[config.mk]
export PLATFORM = asap7
export DESIGN_NAME = io_input_conditioner
export DESIGN_NICKNAME = d
export VERILOG_FILES = /design/src/rtl/io_input_conditioner.sv
export SDC_FILE = /design/constraint.sdc
export NUM_CORES = 1
export LEC_CHECK = 0
export BUFFER_PORTS_ARGS = -buffer_cell BUFx2_ASAP7_75t_R
export CORE_UTILIZATION = 51
export CORNER = TC
export CTS_CLUSTER_SIZE = 20
export DETAILED_ROUTE_END_ITERATION = 8
export GPL_TIMING_DRIVEN = 0
export PLACE_DENSITY_LB_ADDON = 0.08
export REMOVE_ABC_BUFFERS = 1
export SYNTH_ARGS = -nofsm -noshare
export SYNTH_HDL_FRONTEND = slang
export SYNTH_SLANG_ARGS = --single-unit
[constraint.sdc]
# times in ps, capacitances in fF
create_clock -name clk -period 320 [get_ports clk]
set_input_delay 64 -clock clk [delete_from_list [all_inputs] [get_ports clk]]
set_output_delay 64 -clock clk [all_outputs]
set_load 3 [all_outputs]
[src/rtl/io_input_conditioner.sv]
// Board input conditioning: synchronizes switches and buttons, debounces buttons,
// latches button presses as write-1-to-clear events and exposes all of it on the CPU IO bus.
module io_input_conditioner #(
    parameter int DEBOUNCE_CYCLES = 1000000,
    parameter int CNT_W           = 20
) (
    input  logic        clk,
    input  logic        reset,
    input  logic [4:0]  btn_raw,
    input  logic [15:0] sw_raw,
    input  logic [31:0] io_address,
    input  logic        io_read_en,
    input  logic        io_write_en,
    input  logic [31:0] io_write_value,
    output logic [31:0] io_read_value,
    output logic [4:0]  btn_level,
    output logic [15:0] sw_level,
    output logic        press_irq
);

    localparam int NBTN = 5;
    localparam logic [CNT_W-1:0] CNT_MAX  = CNT_W'(DEBOUNCE_CYCLES - 1);
    localparam logic [CNT_W-1:0] CNT_ONE  = CNT_W'(1);
    localparam logic [CNT_W-1:0] CNT_ZERO = {CNT_W{1'b0}};
    localparam logic [31:0] ADDR_SW    = 32'd1;
    localparam logic [31:0] ADDR_BTN   = 32'd2;
    localparam logic [31:0] ADDR_PRESS = 32'd3;

    logic [4:0]       btn_meta_r;
    logic [4:0]       btn_sync_r;
    logic [15:0]      sw_meta_r;
    logic [15:0]      sw_sync_r;
    logic [CNT_W-1:0] cnt_r [NBTN];
    logic [CNT_W-1:0] cnt_nxt_s [NBTN];
    logic [4:0]       stable_r;
    logic [4:0]       stable_nxt_s;
    logic [4:0]       stable_d_r;
    logic [4:0]       press_events_r;
    logic [4:0]       events_nxt_s;
    logic [4:0]       rise_s;
    logic [4:0]       clear_s;
    logic             press_irq_r;
    logic [31:0]      read_value_r;
    logic [31:0]      read_nxt_s;
    logic             unused_s;

    assign unused_s = ^io_write_value[31:5];

    // Per-button debounce: count while sync disagrees with stable, accept at the limit.
    always_comb begin
        stable_nxt_s = stable_r;
        for (int i = 0; i < NBTN; i++) begin
            cnt_nxt_s[i] = CNT_ZERO;
            if (btn_sync_r[i] == stable_r[i]) begin
                cnt_nxt_s[i] = CNT_ZERO;
            end else if (cnt_r[i] >= CNT_MAX) begin
                // >= rather than == keeps the counter from ever wrapping
                stable_nxt_s[i] = btn_sync_r[i];
                cnt_nxt_s[i]    = CNT_ZERO;
            end else begin
                cnt_nxt_s[i] = cnt_r[i] + CNT_ONE;
            end
        end
    end

    // Press events: rising edges of the debounced level set, CPU writes of 1 clear; set wins.
    always_comb begin
        rise_s = stable_r & ~stable_d_r;
        if (io_write_en && (io_address == ADDR_PRESS)) begin
            clear_s = io_write_value[4:0];
        end else begin
            clear_s = 5'b00000;
        end
        events_nxt_s = (press_events_r & ~clear_s) | rise_s;
    end

    // CPU read mux; the returned value only changes on a read strobe.
    always_comb begin
        read_nxt_s = read_value_r;
        if (io_read_en) begin
            case (io_address)
                ADDR_SW:    read_nxt_s = {16'h0000, sw_sync_r};
                ADDR_BTN:   read_nxt_s = {16'h0000, stable_r, 11'b000_0000_0000};
                ADDR_PRESS: read_nxt_s = {27'h000_0000, press_events_r};
                default:    read_nxt_s = 32'h0000_0000;
            endcase
        end else begin
            read_nxt_s = read_value_r;
        end
    end

    // All state registers; reset overrides every other update.
    always_ff @(posedge clk) begin
        if (reset) begin
            btn_meta_r     <= 5'b00000;
            btn_sync_r     <= 5'b00000;
            sw_meta_r      <= 16'h0000;
            sw_sync_r      <= 16'h0000;
            stable_r       <= 5'b00000;
            stable_d_r     <= 5'b00000;
            press_events_r <= 5'b00000;
            press_irq_r    <= 1'b0;
            read_value_r   <= 32'h0000_0000;
            for (int i = 0; i < NBTN; i++) begin
                cnt_r[i] <= CNT_ZERO;
            end
        end else begin
            btn_meta_r     <= btn_raw;
            btn_sync_r     <= btn_meta_r;
            sw_meta_r      <= sw_raw;
            sw_sync_r      <= sw_meta_r;
            stable_r       <= stable_nxt_s;
            stable_d_r     <= stable_r;
            press_events_r <= events_nxt_s;
            press_irq_r    <= |press_events_r;
            read_value_r   <= read_nxt_s;
            for (int i = 0; i < NBTN; i++) begin
                cnt_r[i] <= cnt_nxt_s[i];
            end
        end
    end

    assign btn_level     = stable_r;
    assign sw_level      = sw_sync_r;
    assign press_irq     = press_irq_r;
    assign io_read_value = read_value_r;

endmodule

Word-level counts from Yosys, hierarchy flattened
Memories as Yosys holds them, arrays and structs flattened.
Cells that the tools add are included.
- add/subtract/negate cells: 5
- order comparisons: 5
- eq/ne operators: 8
- mux-type cells: 20
- bitwise logic cells: 15
- reduce and logical (&&, ||, !) cells: 7
- operators with widths (kind ; count):
    $mux W20 ; 15
    $add A20 B1 Y20 const B ; 5
    $ge A20 B20 Y1 const B ; 5
    $eq A32 B2 Y1 const B ; 2
    $pmux W16 S3 ; 1
    $eq A32 B1 Y1 const B ; 1
    $and A5 B5 Y5 ; 2
    $not A5 Y5 ; 2
    $reduce_and A2 Y1 ; 5
    $eq A1 B1 Y1 ; 5
    $mux W5 ; 1
    $not A1 Y1 ; 5
    $or A1 B1 Y1 ; 5
    $or A5 B5 Y5 ; 1
    $reduce_or A5 Y1 ; 1
    $mux W1 ; 3
    $logic_and A1 B1 Y1 ; 1
- register bits: 90
- RAM bits: 100
- input bits: 89
- output and inout port bits: 54
- word-level logic and storage cells: 74
- memories: 1
- memories (memory ; words ; bits a word ; rd ports ; clocked after memory_dff ; wr ports ; line ; RTL):
    cnt_r ; 5 ; 20 ; 5 ; 0 ; 5 ; 33 ; logic [CNT_W-1:0] cnt_r [NBTN];

Logic depth before layout (Yosys ltp)
Gate-level depths: netlist (run 1).
- depth in word-level cells: 6
- mapped depth: 7
- gate-level depth less buffers: 5

Worst setup path before layout (run 1)
Ideal clock, no wire load.
- kind: reg2reg
- start point: memory cnt_r[0][0]
- end point: memory cnt_r[0][16]
- data arrival time: 319.6 ps
- path slack: -14.4 ps
- cell stages (with the launch flop): 7
- path buffers: 1
- period minus slack after synthesis: 334.4 ps
- cells stage by stage: DFFHQNx1 > OR5x1 > OR5x1 > OR5x1 > BUFx3 > XOR2x2 > AND2x4
- RTL lines (element ; line):
    from (decl) ; 33

==> run_results.csv, run 1 <==
group,metric,value,unit
worst_setup_path,worstPathMaxFanout,7,
detailed_routing,first_pass_iters,3,
finish,instances_no_fill,1007,
clocking,worstSkewPairLatency,85,ps
worst_setup_path,cp-start-kind,"flip-flop",
floorplanning,num_rows,52,
clocking,clock_sink_count,174,
grt,grt_start_max_net_pins,44,
clocking,ctsLongestPathBuffers,2,
finish,drive_gt1_share,34.6,%
detailed_routing,drt_first_iter_violations,141,
finish,area_growth_syn_to_layout,16.6,%
detailed_routing,m3WireLength,881,um
detailed_routing,antenna_violating_nets_post_route,0,
job,maxCapViolCount,0,
detailed_routing,detailroute.wirelength.m4,171,um
worst_setup_path,cpPeakStageDelay,67,ps
floorplanning,die_area,267,um2
place,numPortBuffers,99,
place,gpl.final_weighted_congestion,0.559,
floorplanning,die_width,16.3,um
finish,nFillCells,1031,
detailed_routing,post-route-drc-count,0,
detailed_routing,route.vias.total,6867,
worst_setup_path,critical_path.slowest_cell,"OR5x2_ASAP7_75t_R",
place,pre_cts_slack,-252,ps
detailed_routing,via_per_inst,6.82,
clocking,path_clk_slew,20,ps
place,post_detailed_placement_half_perimeter_wirelength,1.35,mm
floorplanning,start_util,52.2,%
timing,fin_worst_skew,6.67,ps
worst_setup_path,crit_path_end_kind,"flip-flop",
clocking,cts_inserted_buffers,17,
worst_setup_path,cp.arrival,386,ps
worst_setup_path,timing.setup.critical_path_class,"reg2reg",
logic_synthesis,postSynthRegisterBits,174,
grt,grt_pass1_vias,6681,
timing,finalMaxSlewViolations,0,
pwr,power.density_cell_area,11100,mW/mm2
timing,finalSetupViolCount,0,
grt,globalRouteOverflowTotal,0,
floorplanning,height_of_the_chip,16.3,um
timing,least_setup_slack_across_all_paths_after_layout,3.66,ps
clocking,cts_tree,"built",
pwr,p_leak,113,nW
timing,worst_pin_slew,189,ps
floorplanning,top_level_ports,143,
logic_synthesis,synth_area_per_cell,0.137,um2
logic_synthesis,yosysWarnings,2,
place,dpl_cell_area,112,um2
timing,finalWorstPathRequiredPeriod,316,ps
finish,finish.instance_area,122,um2
grt,wire_length_of_the_first_global_routing_pass,3.02,mm
worst_setup_path,path_delay_family,"simple AND/OR/NAND/NOR gates",
logic_synthesis,synth_area,105,um2
logic_synthesis,synth_seq_area_share,48.4,%
min_path,hp-class,"in2reg",
timing,max_freq,3160,MHz
floorplanning,design.core.area,201,um2
clocking,clockRootBuffer,"BUFx4_ASAP7_75t_R",
detailed_routing,wl_per_cell,1.86,um
logic_synthesis,distinct_cell_type_count_of_the_synthesized_netlist,27,
place,cell_count_after_placement,937,
finish,antenna_cells,0,
clocking,htree_levels,4,
grt,global_route.usage.total,8.57,%
worst_setup_path,path_buf_inv,0,
outcome,outcome,"completed",
timing,post-route-period-util,98.9,%
logic_synthesis,postSynthCellCount,764,
timing,grt_setup_unrepaired,"no",
pwr,ir_worst_vdd,0.00381,V
detailed_routing,wl_m2,776,um
finish,final_nets,979,
timing,finalHoldViolCount,0,
detailed_routing,route.final.wire_length,1.88,mm
worst_setup_path,worst-endpoint-required,390,ps
timing,holdWs,14.0,ps
worst_setup_path,critical_path.cell_chain,"OR5x2 -> OR4x2 -> OR4x1 -> XOR2x2 -> AND2x2",
timing,worst_slew_margin_rel,41.1,%
pwr,power.total,0.00136,W
[Yosys cell counts, drive strengths merged]
cell type	count	share of area, %
AND2	42	3.6
AND3	83	6.9
AND4	10	0.97
AND5	11	1.2
AO21	14	1.2
AO32	5	0.56
AOI21	7	0.78
AOI211	1	0.17
BUF	45	3.2
DFFHQN	174	48
INV	52	2.2
NAND2	68	5.7
NOR2	36	3.0
NOR3	4	0.61
OA21	25	2.4
OA211	5	0.56
OA31	5	1.0
OAI21	22	2.4
OR2	38	3.2
OR3	49	4.1
OR4	28	2.7
OR5	20	2.2
TIELO	1	0.042
XNOR2	1	0.15
XOR2	18	2.8
[final timing paths]
check	startpoint	endpoint	slack [ps]	depth (start not counted)
min	sw_raw[10]	sw_meta_r[10]$_SDFF_PP0_	14	3
min reg2reg	btn_meta_r[0]$_SDFF_PP0_	btn_sync_r[0]$_SDFF_PP0_	45	1
max reg2reg	cnt_r[0][83]$_SDFF_PP0_	cnt_r[0][97]$_SDFF_PP0_	4	5
max	cnt_r[0][83]$_SDFF_PP0_	cnt_r[0][97]$_SDFF_PP0_	4	5
[metrics by stage]
stage,setup TNS (ps),utilization [%]
floorplan,-52.3,-
global placement,-27050,56.0
detailed placement,-27878,56.0
CTS,0,60.7
global route,0,60.8
finish,0,60.8
[timing repair]
action / 4_1_cts / 5_1_grt
resized for setup: 12 / 1
hold buffers: 21 / 0
endpoints found under the setup margin: 137 / 5
pin swaps: 8 / 0
setup buffers: 13 / 4
endpoints found under the hold margin: 21 / 0
[area by class of cell]
cell class                 instances  area, um2  area share (%)
inverter                          52       2.33            1.91
clock buffer                      26       5.79            4.74
multi-input combinational        492       48.6            39.8
clock inverter                     6      0.802           0.656
tie                               16      0.700           0.573
tap                              104       3.03            2.48
sequential                       174       50.7            41.5
timing repair buffer             137       10.2            8.38
[flip-flops by register name, indices dropped and copies added, names as in the netlist]
signal	cells
press_events_r	5
press_irq	1
io_read_value	16
cnt_r	100
btn_meta_r	5
btn_sync_r	5
stable_d_r	5
btn_level	5
sw_level	16
sw_meta_r	16
[placed cells by master, fill, tap and decap left out, types with 2 or more instances in the layout]
master / n
AND4x1_ASAP7_75t_R: 10
OR5x2_ASAP7_75t_R: 4
BUFx4f_ASAP7_75t_R: 4
OAI21x1_ASAP7_75t_R: 22
BUFx10_ASAP7_75t_R: 17
INVx1_ASAP7_75t_R: 51
BUFx2_ASAP7_75t_R: 119
OR3x1_ASAP7_75t_R: 49
NOR2x1_ASAP7_75t_R: 36
BUFx24_ASAP7_75t_R: 4
INVx6_ASAP7_75t_R: 2
BUFx3_ASAP7_75t_R: 18
AND5x1_ASAP7_75t_R: 11
NOR3x1_ASAP7_75t_R: 4
AND3x2_ASAP7_75t_R: 3
AO32x1_ASAP7_75t_R: 5
NAND2x1_ASAP7_75t_R: 68
OR4x1_ASAP7_75t_R: 27
OA21x2_ASAP7_75t_R: 25
AND2x2_ASAP7_75t_R: 41
OR5x1_ASAP7_75t_R: 16
OR2x2_ASAP7_75t_R: 38
DFFHQNx1_ASAP7_75t_R: 174
OA211x2_ASAP7_75t_R: 5
INVx3_ASAP7_75t_R: 3
XOR2x2_ASAP7_75t_R: 18
TIELOx1_ASAP7_75t_R: 16
AND3x1_ASAP7_75t_R: 80
OA31x2_ASAP7_75t_R: 5
AO21x1_ASAP7_75t_R: 14
AOI21x1_ASAP7_75t_R: 7
[routing by layer]
metal | part of all wire [%] | track usage, % | vias up
M6 | 0 | 0 | 0
M2 | 41 | 19.6 | 3685
M7 | 0 | 0 | -
M4 | 9.1 | 3.22 | 39
M1 | - | - | 2851
M3 | 47 | 16.9 | 292
M5 | 2.4 | 2.12 | 0
[cells by family after synthesis]
family	after synthesis	share of synthesized area, %
simple gates	389	34.2
flops	174	48.4
buf+inv	97	5.34
compound gates	84	9.15
xor+xnor	19	2.91
other cells	1	0.0417
[report_power, final]
part | switching, W | internal, W | leakage, nW
Sequential | 0.00000489 | 0.000652 | 38.4
Combinational | 0.0000353 | 0.0000304 | 64.7
Clock | 0.000250 | 0.000389 | 9.46
[worst min-delay path, stage by stage]
cell and delay [ps]:
BUFx2_ASAP7_75t_R 15, BUFx2_ASAP7_75t_R 17, AND2x2_ASAP7_75t_R 17
Power figures use the tool's default switching activity.
==> inputs of run 2 (changes only) <==
--- a/config.mk
+++ b/config.mk
@@ -13,6 +13,7 @@
 export GPL_TIMING_DRIVEN = 0
 export PLACE_DENSITY_LB_ADDON = 0.08
 export REMOVE_ABC_BUFFERS = 1
+export SETUP_SLACK_MARGIN = 30.0
 export SYNTH_ARGS = -nofsm -noshare
 export SYNTH_HDL_FRONTEND = slang
 export SYNTH_SLANG_ARGS = --single-unit
==> run_results.csv, run 2 (same netlist as run 1, synthesis figures left out) <==
group,metric,value,unit
clocking,clock_sink_count,174,
grt,wire_length_of_the_first_global_routing_pass,3.09,mm
worst_setup_path,path_delay_family,"simple AND/OR/NAND/NOR gates",
detailed_routing,antenna_violating_nets_post_route,0,
timing,finalWorstPathRequiredPeriod,301,ps
min_path,beginning_of_the_worst_hold_path,"sw_raw[10]",
clocking,path_clk_slew,19,ps
grt,globalRouteOverflowTotal,0,
outcome,outcome,"completed",
pwr,power.share.combinational,4.9,%
timing,timing.setup.tns,0,ps
floorplanning,design.core.area,201,um2
clocking,cts_inserted_buffers,17,
pwr,seq_power_share,48.2,%
floorplanning,top_level_ports,143,
detailed_routing,drt_first_iter_violations,137,
detailed_routing,route.final.wire_length,1.93,mm
pwr,netSwitchingPower,0.000291,W
job,maxCapViolCount,0,
finish,antenna_cells,0,
place,post_detailed_placement_half_perimeter_wirelength,1.35,mm
min_path,hp-class,"in2reg",
pwr,power.density_cell_area,10800,mW/mm2
clocking,worstSkewPairLatency,86,ps
pwr,internal_power,0.00107,W
finish,layout.cells.most_common_list,"DFFHQNx1_ASAP7_75t_R (174), BUFx2_ASAP7_75t_R (119), AND3x1_ASAP7_75t_R (80)",
worst_setup_path,cp-start-kind,"flip-flop",
worst_setup_path,worst-r2r-cell-count,5,
worst_setup_path,crit_path_end_kind,"flip-flop",
timing,finalSetupViolCount,0,
pwr,swShare,21.3,%
pwr,ir_worst_vdd,0.00383,V
detailed_routing,post-route-drc-count,0,
detailed_routing,wl_per_cell,1.85,um
clocking,htree_levels,4,
timing,grt_setup_unrepaired,"yes",
worst_setup_path,terminus_of_the_critical_flop_to_flop_path,"cnt_r[0][78]$_SDFF_PP0_",
place,cell_count_after_placement,937,
worst_setup_path,worstPathMaxFanout,5,
worst_setup_path,path_buf_inv,0,
detailed_routing,route.vias.total,7110,
finish,instances_no_fill,1044,
floorplanning,die_area,267,um2
floorplanning,die_width,16.3,um
floorplanning,start_util,52.2,%
min_path,worstHoldEndpoint,"sw_meta_r[10]$_SDFF_PP0_",
worst_setup_path,worst-endpoint-required,391,ps
timing,finalHoldViolCount,0,
finish,largest_reg_flops,100,
grt,global_route.usage.total,8.76,%
clocking,cts_tree,"built",
timing,max_freq,3320,MHz
finish,layout.cells.most_common,"DFFHQNx1_ASAP7_75t_R",
grt,grt_start_max_net_pins,44,
worst_setup_path,cp.arrival,372,ps
timing,worst_slew_margin_rel,44.6,%
place,gpl.final_weighted_congestion,0.559,
pwr,power.total,0.00136,W
timing,worst_pin_slew,177,ps
finish,finish.instance_area,126,um2
grt,grt_pass1_vias,6834,
place,numPortBuffers,99,
worst_setup_path,path_common_cell,"OR5x2_ASAP7_75t_R",
pwr,power.share.clock,46.9,%
min_path,hold-path-cell-count,3,
worst_setup_path,cpPeakStageDelay,68,ps
worst_setup_path,timing.setup.critical_path_class,"reg2reg",
clocking,ctsLongestPathBuffers,2,
finish,area_growth_syn_to_layout,20.1,%
detailed_routing,first_pass_iters,3,
finish,drive_gt1_share,37.3,%
floorplanning,height_of_the_chip,16.3,um
finish,most_flops_register,"cnt_r",
timing,post-route-period-util,94.0,%
timing,finalMaxSlewViolations,0,
detailed_routing,via_per_inst,6.81,
timing,fin_worst_skew,7.04,ps
clocking,clockRootBuffer,"BUFx4_ASAP7_75t_R",
place,dpl_cell_area,112,um2
floorplanning,num_rows,52,
worst_setup_path,timing.rr.start,"cnt_r[0][64]$_SDFF_PP0_",
finish,final_nets,1016,
worst_setup_path,critical_path.cell_chain,"OR5x2 -> OR5x2 -> OR4x1 -> XOR2x2 -> AND2x2",
finish,nFillCells,1034,
pwr,p_leak,121,nW
worst_setup_path,r2r_setup_slack,19,ps
worst_setup_path,critical_path.slowest_cell,"OR5x2_ASAP7_75t_R",
run 2: cell types whose count changed in the layout (fill, tap and decap cells not counted), sizes merged:
cell,previous run,this run
BUF,163,200
run 2: area by class of cell:
class                   instances  area [um2]  share of cell area (%)
clock buffers                  26        5.79                    4.60
well taps                     104        3.03                    2.41
flip-flops and latches        174        50.7                    40.3
clock inverters                 6       0.802                   0.637
tie cells                      16       0.700                   0.556
multi-input cells             492        48.9                    38.8
inverters                      52        2.35                    1.86
repair buffers                174        13.6                    10.8
run 2: metrics by stage:
| step | util [%] | hold slack, ps | setup WS, ps |
|---|---|---|---|
| 6_report | 62.7 | 13.9 | 19.2 |
| 5_1_grt | 62.7 | 9.84 | 14.3 |
| 4_1_cts | 61.9 | 11.7 | 20.1 |
| 3_5_place_dp | 56.0 | 49.2 | -252 |
| 3_3_place_gp | 56.0 | 49.2 | -244 |
| 2_1_floorplan | - | 47.7 | -21.4 |
run 2: worst max-delay path by stage:
stage                                       start                 endpoint  slack [ps]  cells after the start
after global routing       cnt_r[0][1]$_SDFF_PP0_  cnt_r[0][17]$_SDFF_PP0_          14                      6
final                     cnt_r[0][64]$_SDFF_PP0_  cnt_r[0][78]$_SDFF_PP0_          19                      5
after global placement                      reset  cnt_r[0][81]$_SDFF_PP0_        -244                      5
after CTS                 cnt_r[0][64]$_SDFF_PP0_  cnt_r[0][78]$_SDFF_PP0_          20                      5
after floorplan            cnt_r[0][0]$_SDFF_PP0_  cnt_r[0][16]$_SDFF_PP0_         -21                      5
after detailed placement                    reset  cnt_r[0][81]$_SDFF_PP0_        -252                      5
run 2: metal layers:
layer | up-vias | GRT usage, % | routed length (um)
M7 | - | 0 | 0
M6 | 0 | 0 | 0
M5 | 0 | 2.12 | 46
M4 | 42 | 3.22 | 179
M3 | 318 | 17.5 | 917
M2 | 3825 | 19.9 | 787
M1 | 2925 | - | -
run 2: power by group through the flow:
| stage | logic (W) | registers, W | clock network (W) |
|---|---|---|---|
| 5_1_grt | 0.0000703 | 0.000656 | 0.000661 |
| 2_1_floorplan | 0.0000322 | 0.000679 | 0 |
| 3_5_place_dp | 0.0000608 | 0.000679 | 0 |
| 3_3_place_gp | 0.0000602 | 0.000679 | 0 |
| 4_1_cts | 0.0000667 | 0.000657 | 0.000646 |
| 6_report | 0.0000671 | 0.000656 | 0.000639 |
run 2: repair_timing:
item | in CTS | in global routing
endpoints found under the hold margin | 21 | 0
pin swaps | 19 | 20
hold buffers | 21 | 0
setup endpoints to repair | 137 | 71
setup buffers | 39 | 15
gates resized for setup | 17 | 6
run 2: worst min-delay path, stage by stage:
cell and delay, ps:
BUFx2_ASAP7_75t_R 15, BUFx2_ASAP7_75t_R 17, AND2x2_ASAP7_75t_R 17
==> inputs of run 3 (changes only) <==
--- a/config.mk
+++ b/config.mk
@@ -6,6 +6,7 @@
 export NUM_CORES = 1
 export LEC_CHECK = 0
 export BUFFER_PORTS_ARGS = -buffer_cell BUFx2_ASAP7_75t_R
+export CORE_ASPECT_RATIO = 1.75
 export CORE_UTILIZATION = 51
 export CORNER = TC
 export CTS_CLUSTER_SIZE = 20
==> run_results.csv, run 3 (same netlist as run 1, synthesis figures left out) <==
group,metric,value,unit
finish,drive_gt1_share,37.3,%
floorplanning,die_area,269,um2
grt,grt_pass1_vias,6968,
detailed_routing,via_per_inst,6.44,
timing,finalMaxSlewViolations,0,
worst_setup_path,crit_end,"cnt_r[0][17]$_SDFF_PP0_",
outcome,outcome,"completed",
pwr,netSwitchingPower,0.000299,W
timing,timing.setup.tns,0,ps
clocking,htree_levels,4,
timing,finalHoldViolCount,0,
grt,grt_start_max_net_pins,44,
clocking,clock_sink_count,174,
detailed_routing,drt_first_iter_violations,97,
detailed_routing,wl_m2,658,um
grt,global_route.usage.total,8.48,%
clocking,cts_tree,"built",
finish,most_flops_register,"cnt_r",
timing,finalWorstPathRequiredPeriod,300,ps
place,numPortBuffers,99,
finish,layout.cells.most_common_list,"DFFHQNx1_ASAP7_75t_R (174), BUFx2_ASAP7_75t_R (119), AND3x1_ASAP7_75t_R (80)",
clocking,path_clk_slew,17,ps
floorplanning,top_level_ports,143,
floorplanning,design.core.area,201,um2
floorplanning,start_util,52.1,%
finish,finish.utilization,62.7,%
worst_setup_path,cp.arrival,371,ps
timing,max_freq,3330,MHz
finish,antenna_cells,0,
floorplanning,num_rows,69,
pwr,internal_power,0.000991,W
worst_setup_path,crit_path_end_kind,"flip-flop",
worst_setup_path,setup.worst_path.start,"cnt_r[0][10]$_SDFF_PP0_",
finish,nFillCells,1069,
pwr,p_leak,120,nW
worst_setup_path,r2r_setup_slack,20,ps
detailed_routing,route.vias.total,6943,
grt,globalRouteOverflowTotal,0,
timing,grt_setup_unrepaired,"yes",
worst_setup_path,worstPathMaxFanout,5,
floorplanning,die_width,12.8,um
timing,worst_pin_slew,199,ps
worst_setup_path,timing.rr.start,"cnt_r[0][10]$_SDFF_PP0_",
detailed_routing,antenna_violating_nets_post_route,0,
place,post_detailed_placement_half_perimeter_wirelength,1.31,mm
finish,largest_reg_flops,100,
detailed_routing,wl_per_cell,1.73,um
pwr,swShare,23.2,%
worst_setup_path,cp-start-kind,"flip-flop",
pwr,seq_power_share,50.9,%
pwr,power.share.combinational,5.1,%
timing,finalSetupViolCount,0,
pwr,power.share.clock,44.0,%
floorplanning,height_of_the_chip,21.0,um
detailed_routing,first_pass_iters,4,
worst_setup_path,terminus_of_the_critical_flop_to_flop_path,"cnt_r[0][17]$_SDFF_PP0_",
finish,area_growth_syn_to_layout,20.3,%
worst_setup_path,worst-r2r-cell-count,6,
finish,layout.cells.most_common,"DFFHQNx1_ASAP7_75t_R",
timing,post-route-period-util,93.7,%
detailed_routing,detailroute.wirelength.m4,133,um
detailed_routing,route.final.wire_length,1.86,mm
timing,worst_slew_margin_rel,37.8,%
place,gpl.final_weighted_congestion,0.516,
grt,wire_length_of_the_first_global_routing_pass,3.04,mm
detailed_routing,m3WireLength,1.00,mm
finish,final_nets,1016,
min_path,hp-class,"in2reg",
clocking,worstSkewPairLatency,87,ps
detailed_routing,post-route-drc-count,0,
pwr,power.density_cell_area,10200,mW/mm2
timing,fin_worst_skew,7.04,ps
pwr,power.total,0.00129,W
job,maxCapViolCount,0,
pwr,ir_worst_vdd,0.00599,V
clocking,clockRootBuffer,"BUFx4_ASAP7_75t_R",
clocking,ctsLongestPathBuffers,2,
worst_setup_path,timing.setup.critical_path_class,"reg2reg",
clocking,cts_inserted_buffers,17,
worst_setup_path,worst-endpoint-required,391,ps
[run 3: power by group through the flow]
| stage | Combinational [W] | Sequential (W) | Clock (W) |
|---|---|---|---|
| global placement | 0.0000595 | 0.000679 | 0 |
| CTS | 0.0000659 | 0.000657 | 0.000574 |
| finish | 0.0000664 | 0.000656 | 0.000567 |
| detailed placement | 0.0000599 | 0.000679 | 0 |
| global route | 0.0000700 | 0.000655 | 0.000589 |
| floorplan | 0.0000322 | 0.000679 | 0 |
[run 3: critical path, stage by stage (launching register included)]
cell and delay, ps:
DFFHQNx1_ASAP7_75t_R 63, OR4x1_ASAP7_75t_R 46, OR5x1_ASAP7_75t_R 54, OR5x1_ASAP7_75t_R 58, BUFx6f_ASAP7_75t_R 25, OAI21x1_ASAP7_75t_R 11
OA211x2_ASAP7_75t_R 29
[run 3: timing repair]
action,in CTS,in global routing
setup buffers,37,17
endpoints found under the hold margin,21,0
hold buffers,21,0
pin swaps,24,22
setup endpoints to repair,137,32
gates resized for setup,17,4
[run 3: worst min-delay path by stage]
stage,startpoint,end,depth (start not counted)
2_1_floorplan,btn_meta_r[0]$_SDFF_PP0_,btn_sync_r[0]$_SDFF_PP0_,1
3_3_place_gp,sw_meta_r[5]$_SDFF_PP0_,sw_level[5]$_SDFF_PP0_,1
3_5_place_dp,btn_meta_r[0]$_SDFF_PP0_,btn_sync_r[0]$_SDFF_PP0_,1
4_1_cts,btn_raw[4],btn_meta_r[4]$_SDFF_PP0_,3
5_1_grt,sw_raw[11],sw_meta_r[11]$_SDFF_PP0_,3
6_report,btn_raw[2],btn_meta_r[2]$_SDFF_PP0_,3
[run 3: cell type report]
type                            count  area [um2]  area share (%)
Sequential cell                   174        50.7            40.2
Multi-Input combinational cell    492        49.0            38.9
Timing Repair Buffer              174        13.6            10.8
Clock buffer                       22        4.45            3.52
Tap cell                          138        4.02            3.19
Inverter                           52        2.33            1.85
Clock inverter                     10        1.31            1.04
Tie cell                           16       0.700           0.555
[run 3: routing by layer]
metal / part of all wire (%) / track usage [%]
M3: 54 / 19.1
M7: 0 / 0
M5: 3.5 / 2.78
M6: 0 / 0
M2: 35 / 16.3
M4: 7.2 / 2.64
[run 3: through the flow]
| stage | instance area, um2 | worst slack, ps | hold WS [ps] | std cells |
|---|---|---|---|---|
| 6_report | 126 | 20.1 | 12.0 | 1078 |
| 5_1_grt | 126 | 15.5 | 8.07 | 1078 |
| 4_1_cts | 125 | 20.0 | 10.5 | 1061 |
| 3_5_place_dp | 113 | -239 | 49.2 | 971 |
| 3_3_place_gp | 113 | -232 | 49.0 | 971 |
| 2_1_floorplan | 102 | -21.4 | 47.7 | 734 |
